## config.mk

```make
export PLATFORM = asap7
export DESIGN_NAME = mod_counter
export DESIGN_NICKNAME = d
export VERILOG_FILES = /design/src/rtl/clock_pkg.sv /design/src/rtl/mod_counter_bin2bcd.sv /design/src/rtl/mod_counter.sv
export SDC_FILE = /design/constraint.sdc
export NUM_CORES = 1
export LEC_CHECK = 0
export ABC_AREA = 1
export BUFFER_PORTS_ARGS = -buffer_cell BUFx2_ASAP7_75t_R
export CAP_MARGIN = 20
export CORE_MARGIN = 1
export CORE_UTILIZATION = 45
export CORNER = TC
export CTS_BUF_LIST = BUFx16f_ASAP7_75t_R
export CTS_CLUSTER_DIAMETER = 8
export DETAILED_ROUTE_END_ITERATION = 8
export PLACE_DENSITY_LB_ADDON = 0.1
export SETUP_SLACK_MARGIN = 50.0
export SLEW_MARGIN = 5
export SYNTH_ARGS = -nofsm -noshare
export SYNTH_HDL_FRONTEND = slang
export SYNTH_SLANG_ARGS = --single-unit
```

## constraint.sdc

```tcl
# times in ps, capacitances in fF
create_clock -name Clk -period 428 [get_ports Clk]
set_input_delay 0 -clock Clk [delete_from_list [all_inputs] [get_ports Clk]]
set_output_delay 0 -clock Clk [all_outputs]
set_load 2 [all_outputs]
```

## src/rtl/clock_pkg.sv

```systemverilog
// Shared constants and helpers for the alarm-clock digit counters.
package clock_pkg;

  localparam int unsigned SEC_MAX  = 59;
  localparam int unsigned MIN_MAX  = 59;
  localparam int unsigned HR12_MIN = 1;
  localparam int unsigned HR12_MAX = 12;
  localparam int unsigned HR24_MAX = 23;
  localparam int unsigned DIGIT_W  = 4;

  // Number of decimal digits needed to show values up to max (at least one).
  function automatic int unsigned bcd_digits(input int unsigned max);
    int unsigned n;
    int unsigned v;
    n = 1;
    v = max;
    while (v >= 10) begin
      v = v / 10;
      n++;
    end
    return n;
  endfunction

endpackage

```

## src/rtl/mod_counter_bin2bcd.sv

```systemverilog
// Combinational double-dabble binary to packed-BCD converter.
module bin2bcd
  import clock_pkg::*;
#(
  parameter int unsigned WIDTH  = 4,
  parameter int unsigned DIGITS = 2
) (
  input  logic [WIDTH-1:0]          bin,
  output logic [DIGIT_W*DIGITS-1:0] bcd
);

  localparam int unsigned BCD_W = DIGIT_W * DIGITS;

  logic [BCD_W-1:0] acc;

  // Adjust each digit before shifting in the next binary bit, MSB first.
  always_comb begin
    acc = '0;
    for (int unsigned i = 0; i < WIDTH; i++) begin
      for (int unsigned d = 0; d < DIGITS; d++) begin
        if (acc[DIGIT_W*d +: DIGIT_W] >= DIGIT_W'(5))
          acc[DIGIT_W*d +: DIGIT_W] = acc[DIGIT_W*d +: DIGIT_W] + DIGIT_W'(3);
      end
      acc = {acc[BCD_W-2:0], bin[WIDTH-1-i]};
    end
  end

  assign bcd = acc;

endmodule

```

## src/rtl/mod_counter.sv

```systemverilog
// Parametrised modulo digit counter with clamped load and cascade carry/borrow.
// Optional registered BCD output when MOD_COUNTER_BCD_EN is defined.
module mod_counter
  import clock_pkg::*;
#(
  parameter int unsigned WIDTH     = 4,
  parameter int unsigned MIN       = 0,
  parameter int unsigned MAX       = 9,
  parameter int unsigned RESET_VAL = 0
) (
  input  logic             Clk,
  input  logic             Clr,
  input  logic             Enable,
  input  logic             LD,
  input  logic [WIDTH-1:0] LD_VAL,
  input  logic             Up,
  input  logic             Down,
  output logic [WIDTH-1:0] COUNT,
  output logic             CARRY,
  output logic             BORROW,
`ifdef MOD_COUNTER_BCD_EN
  output logic             LD_ERR,
  output logic [DIGIT_W*bcd_digits(MAX)-1:0] BCD_OUT
`else
  output logic             LD_ERR
`endif
);

  localparam logic [WIDTH:0]   MAX_X = (WIDTH+1)'(MAX);
  localparam logic [WIDTH-1:0] MIN_W = WIDTH'(MIN);
  localparam logic [WIDTH-1:0] MAX_W = WIDTH'(MAX);
  localparam logic [WIDTH-1:0] RST_W = WIDTH'(RESET_VAL);

  logic [WIDTH:0]   cnt_x;
  logic [WIDTH:0]   ld_x;
  logic [WIDTH-1:0] cnt_inc;
  logic [WIDTH-1:0] cnt_dec;
  logic             cnt_lo;
  logic             cnt_hi;
  logic             ld_lo;
  logic             ld_hi;
  logic             at_min;
  logic             at_max;
  logic [WIDTH-1:0] count_nxt;
  logic             err_nxt;

  // Range checks carry one spare bit so MAX = 2^WIDTH-1 compares correctly.
  assign cnt_x   = {1'b0, COUNT};
  assign ld_x    = {1'b0, LD_VAL};
  assign cnt_hi  = cnt_x > MAX_X;
  assign ld_hi   = ld_x > MAX_X;
  assign cnt_inc = COUNT + WIDTH'(1);
  assign cnt_dec = COUNT - WIDTH'(1);
  assign at_min  = COUNT == MIN_W;
  assign at_max  = COUNT == MAX_W;

  generate
    if (MIN == 0) begin : g_min_zero
      assign cnt_lo = 1'b0;
      assign ld_lo  = 1'b0;
    end else begin : g_min_nonzero
      assign cnt_lo = cnt_x < (WIDTH+1)'(MIN);
      assign ld_lo  = ld_x < (WIDTH+1)'(MIN);
    end
  endgenerate

  always_comb begin
    count_nxt = COUNT;
    err_nxt   = 1'b0;
    if (Enable) begin
      if (LD) begin
        if (ld_hi) begin
          count_nxt = MAX_W;
          err_nxt   = 1'b1;
        end else if (ld_lo) begin
          count_nxt = MIN_W;
          err_nxt   = 1'b1;
        end else begin
          count_nxt = LD_VAL;
        end
      end else if (Up && !Down) begin
        // An out-of-range count recovers to MIN on an up step.
        count_nxt = (at_max || cnt_hi || cnt_lo) ? MIN_W : cnt_inc;
      end else if (Down && !Up) begin
        count_nxt = (at_min || cnt_lo || cnt_hi) ? MAX_W : cnt_dec;
      end
    end
  end

  always_ff @(posedge Clk or negedge Clr) begin
    if (!Clr) begin
      COUNT  <= RST_W;
      LD_ERR <= 1'b0;
    end else begin
      COUNT  <= count_nxt;
      LD_ERR <= err_nxt;
    end
  end

  assign CARRY  = Enable & Up & ~Down & ~LD & at_max;
  assign BORROW = Enable & Down & ~Up & ~LD & at_min;

`ifdef MOD_COUNTER_BCD_EN
  localparam int unsigned DIGITS = bcd_digits(MAX);
  localparam int unsigned BCD_W  = DIGIT_W * DIGITS;

  function automatic logic [BCD_W-1:0] to_bcd(input int unsigned val);
    logic [BCD_W-1:0] r;
    int unsigned      v;
    r = '0;
    v = val;
    for (int unsigned d = 0; d < DIGITS; d++) begin
      r[DIGIT_W*d +: DIGIT_W] = DIGIT_W'(v % 10);
      v = v / 10;
    end
    return r;
  endfunction

  localparam logic [BCD_W-1:0] BCD_RST = to_bcd(RESET_VAL);

  logic [BCD_W-1:0] bcd_nxt;

  bin2bcd #(
    .WIDTH  (WIDTH),
    .DIGITS (DIGITS)
  ) u_bin2bcd (
    .bin (COUNT),
    .bcd (bcd_nxt)
  );

  always_ff @(posedge Clk or negedge Clr) begin
    if (!Clr) BCD_OUT <= BCD_RST;
    else      BCD_OUT <= bcd_nxt;
  end
`endif

endmodule

```

==> impl_metrics.ini, run 1 <==
[timing]
fmax_mhz = 4390
maxSlewHeadroom = 0.737
hold_viol = 0
tightest_slew_ps = 84.1
grt_setup_unrepaired = false
period_minus_slack_ps = 228
maxSlewViolCount = 0
period_share = 0.532
tns_ps = 0
skew_ps = 0.718
setup_viol = 0

[critical_path]
path_cells = NAND2x2, NOR2x1, AND4x1, BUFx2
critPathTopFamily = flip-flops
critPathLaunch = COUNT[1]
required_ps = 428
cpPeakStageDelay_ps = 88
cp.arrival_ps = 228
worst-path-stages = 4
crit_path_end_kind = output pin
rr_startpoint = COUNT[1]
ff2ff_path_depth = 6
cp_slowest_cell = DFFASRHQNx1
criticalPathCategory = flop to output pin
crit_path_max_fanout = 7
worst_setup_path_start_kind = flop
cp_num_buf_inv = 1

[clocking]
cts_resized = 0
tritoncts = done
cts_buffers = 3
clock_sinks = 5
cts_buffer_depth = 2
cts_hold_buf = 7
clock_latency_ps = 34
postCtsSetupRepairBufs = 0
cts_max_level = 1
clk_pin_slew_ps = 7
cts-root-buf = BUFx16f

[synthesis]
ys_seq_elements = 5
synth_area_per_cell_um2 = 0.120
synth-seq-area-share = 0.229
syn-cell-area_um2 = 8.28
synthesis.instances = 69
synth.distinct_cells = 21
yosys_warnings = 1

[global_route]
grt_max_degree = 9
grt_pass1_vias = 579
grtUsageTotal = 0.0527
grt_overflow_total = 0
grt_pass1_wl_um = 259

[pwr]
power_switching_mw = 0.0391
power.leakage_nw = 8.55
irDropWorstVdd_v = 0.00303
p_int_mw = 0.0801
power_density_mw_per_mm2 = 10300
p_seq_frac = 0.178
p_sw_frac = 0.328
p_clk_frac = 0.501
comb_power_share = 0.321

[floorplan]
dieArea_um2 = 39.6
die_y_um = 6.29
start_util = 0.485
rows = 15
die_w_um = 6.29
ios = 17
coreArea_um2 = 17.1

[route]
routed-via-count = 651
drt_iter0_drc = 3
route.detailed.drc = 0
drtAntennaViolNets = 0
drt-total-wl_um = 154
wl_per_cell_um = 1.22
firstDrtPassIters = 2
viasPerCell = 5.17

[finish]
n_antenna_cell = 0
syn2layout_area_growth_pct = 39.3
layout_commonest_cell = BUFx2
drive_gt1_frac = 0.448
postLayoutCellArea_um2 = 11.5
layout.nets = 107
mostFrequentLayoutCells = 23 x BUFx2, 10 x NOR2x1, 9 x AOI21x1

[placed_design]
dpl_cell_area_um2 = 10.0
place.port_buffers = 16
dp_hpwl_um = 125
gp_congestion = 0.490

[min_path]
min_path_type = primary input to flop
hp-start = LD
hold_depth = 4

[flow_run]
cap_violations = 0

[outcome]
status = finished, final reports clean
==> power by group through the flow <==
stage / clock network, mW / registers, mW / logic, mW
floorplan: 0 / 0.0155 / 0.0404
global placement: 0 / 0.0213 / 0.0375
detailed placement: 0 / 0.0214 / 0.0373
CTS: 0.0601 / 0.0213 / 0.0385
global route: 0.0606 / 0.0216 / 0.0402
finish: 0.0597 / 0.0213 / 0.0383
==> worst paths after layout <==
| check | end | slack, ps |
|---|---|---|
| hold reg to reg | COUNT[2] | 103 |
| hold / removal | COUNT[1] | 6 |
| setup / recovery | BORROW | 200 |
| min in group asynchronous | COUNT[1] | 7 |
| setup reg to reg | COUNT[3] | 206 |
| max in group asynchronous | COUNT[3] | 407 |
==> cell usage after synthesis <==
cell,instances,area [um2]
AND5x1,1,0.117
TIEHIx1,1,0.0437
DFFASRHQNx1,5,1.90
XOR2x2,1,0.160
OAI21x1,8,0.933
NAND2x2,4,0.583
AOI21x1,9,1.05
INVx5,2,0.204
AND2x2,4,0.350
BUFx5,1,0.117
AO21x1,2,0.175
BUFx6f,2,0.292
INVx1,6,0.262
OA21x2,2,0.204
NOR2x1,10,0.875
NAND2x1,5,0.437
BUFx3,1,0.0875
AND4x1,1,0.102
INVx3,2,0.146
AND3x1,1,0.0875
XNOR2x2,1,0.160
==> worst reg2reg max path: cells and delay by family, from the launching register on <==
kind / cells / stage delay, ps
AND/OR/NAND/NOR: 3 / 56
AO/OA/AOI/OAI: 3 / 58
flip-flops: 1 / 88
==> cells by family (layout without fill, tap and decap cells) <==
group | Yosys count | after routing | share of synthesized area
AND/OR/NAND/NOR | 26 | 26 | 0.308
AO/OA/AOI/OAI | 21 | 21 | 0.285
buffers and inverters | 14 | 37 | 0.134
flip-flops | 5 | 5 | 0.229
XOR/XNOR | 2 | 2 | 0.0387
other | 1 | 5 | 0.00528
==> layer usage <==
| layer | track usage | wire length, um |
|---|---|---|
| M4 | 0.0227 | 16 |
| M5 | 0.0379 | 8 |
| M3 | 0.0884 | 68 |
| M2 | 0.112 | 61 |
| M6 | 0 | 0 |
| M7 | 0 | 0 |
==> state kept, by name, summed over array words and instances (netlist names) <==
| name | cells |
|---|---|
| COUNT | 4 |
| LD_ERR | 1 |
==> per-stage QoR <==
| step | std cells | setup WS (ps) | util | power (mW) | hold slack (ps) |
|---|---|---|---|---|---|
| floorplan | 73 | 234 | - | 0.0560 | -21.2 |
| global placement | 115 | 209 | 0.586 | 0.0588 | -4.01 |
| detailed placement | 115 | 205 | 0.586 | 0.0587 | -3.56 |
| CTS | 126 | 200 | 0.676 | 0.120 | 5.17 |
| global route | 126 | 194 | 0.676 | 0.122 | 7.48 |
| finish | 126 | 200 | 0.676 | 0.119 | 5.51 |
==> cell type report <==
cell class                      instances  area [um2]
Fill cell                             102        5.53
Clock buffer                            3       0.962
Sequential cell                         5        1.90
Timing Repair Buffer                   23        1.68
Tap cell                               30       0.875
Inverter                               10       0.612
Clock inverter                          1      0.0583
Tie cell                                5       0.219
Multi-Input combinational cell         49        5.23
No activity file was read; power rests on OpenSTA's default activity.
==> run 2, diff against run 1 <==
Clock period 428 ps to 195 ps, I/O delays scaled along.
==> impl_metrics.ini, run 2 (same netlist as run 1, synthesis figures left out) <==
[outcome]
status = finished with violations
failed_checks = setup timing

[critical_path]
cp.arrival_ps = 217
cpPeakStageDelay_ps = 56
ff2ff_path_depth = 7
r2r-end = COUNT[3]
worst-path-stages = 7
criticalPathCategory = flop to flop
crit_path_max_fanout = 6
path_cells = BUFx6f, NAND2x2, OAI21x1, NAND2x2, OAI21x1, OAI21x1, NAND2x2
critPathTopFamily = compound AO/OA/AOI/OAI gates
ff2ff_setup_slack_ps = -8
cp_num_buf_inv = 1
worst_setup_path_start_kind = flop
cp_slowest_cell = DFFASRHQNx1
required_ps = 209
rr_startpoint = COUNT[1]
crit_path_end_kind = flop

[finish]
reg.largest.list = COUNT (4), LD_ERR (1)
layout.nets = 120
fin_util = 0.804
layout_commonest_cell = BUFx2
postLayoutCellArea_um2 = 13.7
largest_reg_flops = 4
mostFrequentLayoutCells = 17 x BUFx2, 11 x BUFx6f, 9 x NOR2x1, 9 x AOI21x1, 8 x OAI21x1
fillers = 89
finalNonFillerCells = 139
n_antenna_cell = 0
top_register = COUNT
syn2layout_area_growth_pct = 65.7
drive_gt1_frac = 0.550

[floorplan]
start_util = 0.485
ios = 17
coreArea_um2 = 17.1
rows = 15
dieArea_um2 = 39.6
die_w_um = 6.29
die_y_um = 6.29

[route]
wl_m2_um = 69
wl_m4_um = 12
firstDrtPassIters = 2
routed-wl-m3_um = 94
wl_per_cell_um = 1.33
drt-total-wl_um = 185
route.detailed.drc = 0
drtAntennaViolNets = 0
viasPerCell = 4.99
routed-via-count = 693
drt_iter0_drc = 3

[global_route]
grt_pass1_wl_um = 306
grtUsageTotal = 0.0607
grt_overflow_total = 0
grt_max_degree = 9
grt_pass1_vias = 734

[placed_design]
dp_cells = 120
dp_hpwl_um = 134
dpl_cell_area_um2 = 10.6
place_worst_setup_slack_ps = -7.83
gp_congestion = 0.480
place.port_buffers = 16

[clocking]
cts_buffers = 3
clock_latency_ps = 34
tritoncts = done
cts-root-buf = BUFx16f
clk_pin_slew_ps = 7
cts_max_level = 1
cts_buffer_depth = 2
clock_sinks = 5

[pwr]
power.leakage_nw = 11.8
power_density_mw_per_mm2 = 22400
p_total_mw = 0.307
irDropWorstVdd_v = 0.00615

[timing]
fin_hold_ws_ps = 7.32
skew_ps = 0.896
tns_ps = -36.3
fmax_mhz = 4920
period_minus_slack_ps = 203
tightest_slew_ps = 77.9
setup_viol = 6
fin_ws_ps = -8.17
maxSlewViolCount = 0
hold_viol = 0
period_share = 1.04
grt_setup_unrepaired = true
maxSlewHeadroom = 0.757

[min_path]
hp-start = LD
whs_endpoint = COUNT[1]
min_path_type = primary input to flop
hold_depth = 4

[flow_run]
cap_violations = 0
==> run 2: layout make-up <==
class                   count  area (um2)  share of cell area
tie cells                   5       0.219              0.0159
repair buffers             36        3.57               0.260
clock inverters             1      0.0583             0.00425
well taps                  30       0.875              0.0638
clock buffers               3       0.962              0.0701
multi-input cells          49        5.47               0.399
inverters                  10       0.671              0.0489
flip-flops and latches      5        1.90               0.138
==> run 2: what timing repair did <==
item,4_1_cts,5_1_grt
hold buffers,7,0
gates resized for setup,18,6
hold endpoints to repair,8,0
pin swaps,6,2
endpoints found under the setup margin,10,10
setup buffers,5,3
==> run 2: report_power, final <==
| group | internal (mW) | switching, mW | total (mW) |
|---|---|---|---|
| combinational | 0.0704 | 0.0697 | 0.140 |
| clock | 0.107 | 0.0241 | 0.131 |
| sequential | 0.0319 | 0.00382 | 0.0358 |
==> run 2: worst max path at each step <==
stage,startpoint,endpoint,slack (ps)
floorplan,COUNT[1],COUNT[3],2
global placement,COUNT[1],COUNT[3],-6
detailed placement,COUNT[1],COUNT[3],-8
CTS,COUNT[1],COUNT[3],-8
global route,COUNT[1],COUNT[3],-16
finish,COUNT[1],COUNT[3],-8
==> run 2: worst min-delay path: stages <==
cell and delay [ps]:
BUFx2 19, INVx3 13, OAI21x1 11, AOI21x1 9
==> run 2: per-layer routing <==
layer  global-route usage  up-vias  part of all wire
M1                      -      293                 -
M2                  0.114      361              0.37
M3                  0.130       29              0.51
M4                 0.0247       10             0.065
M5                 0.0253        0             0.049
M6                      0        0                 0
M7                      0        -                 0
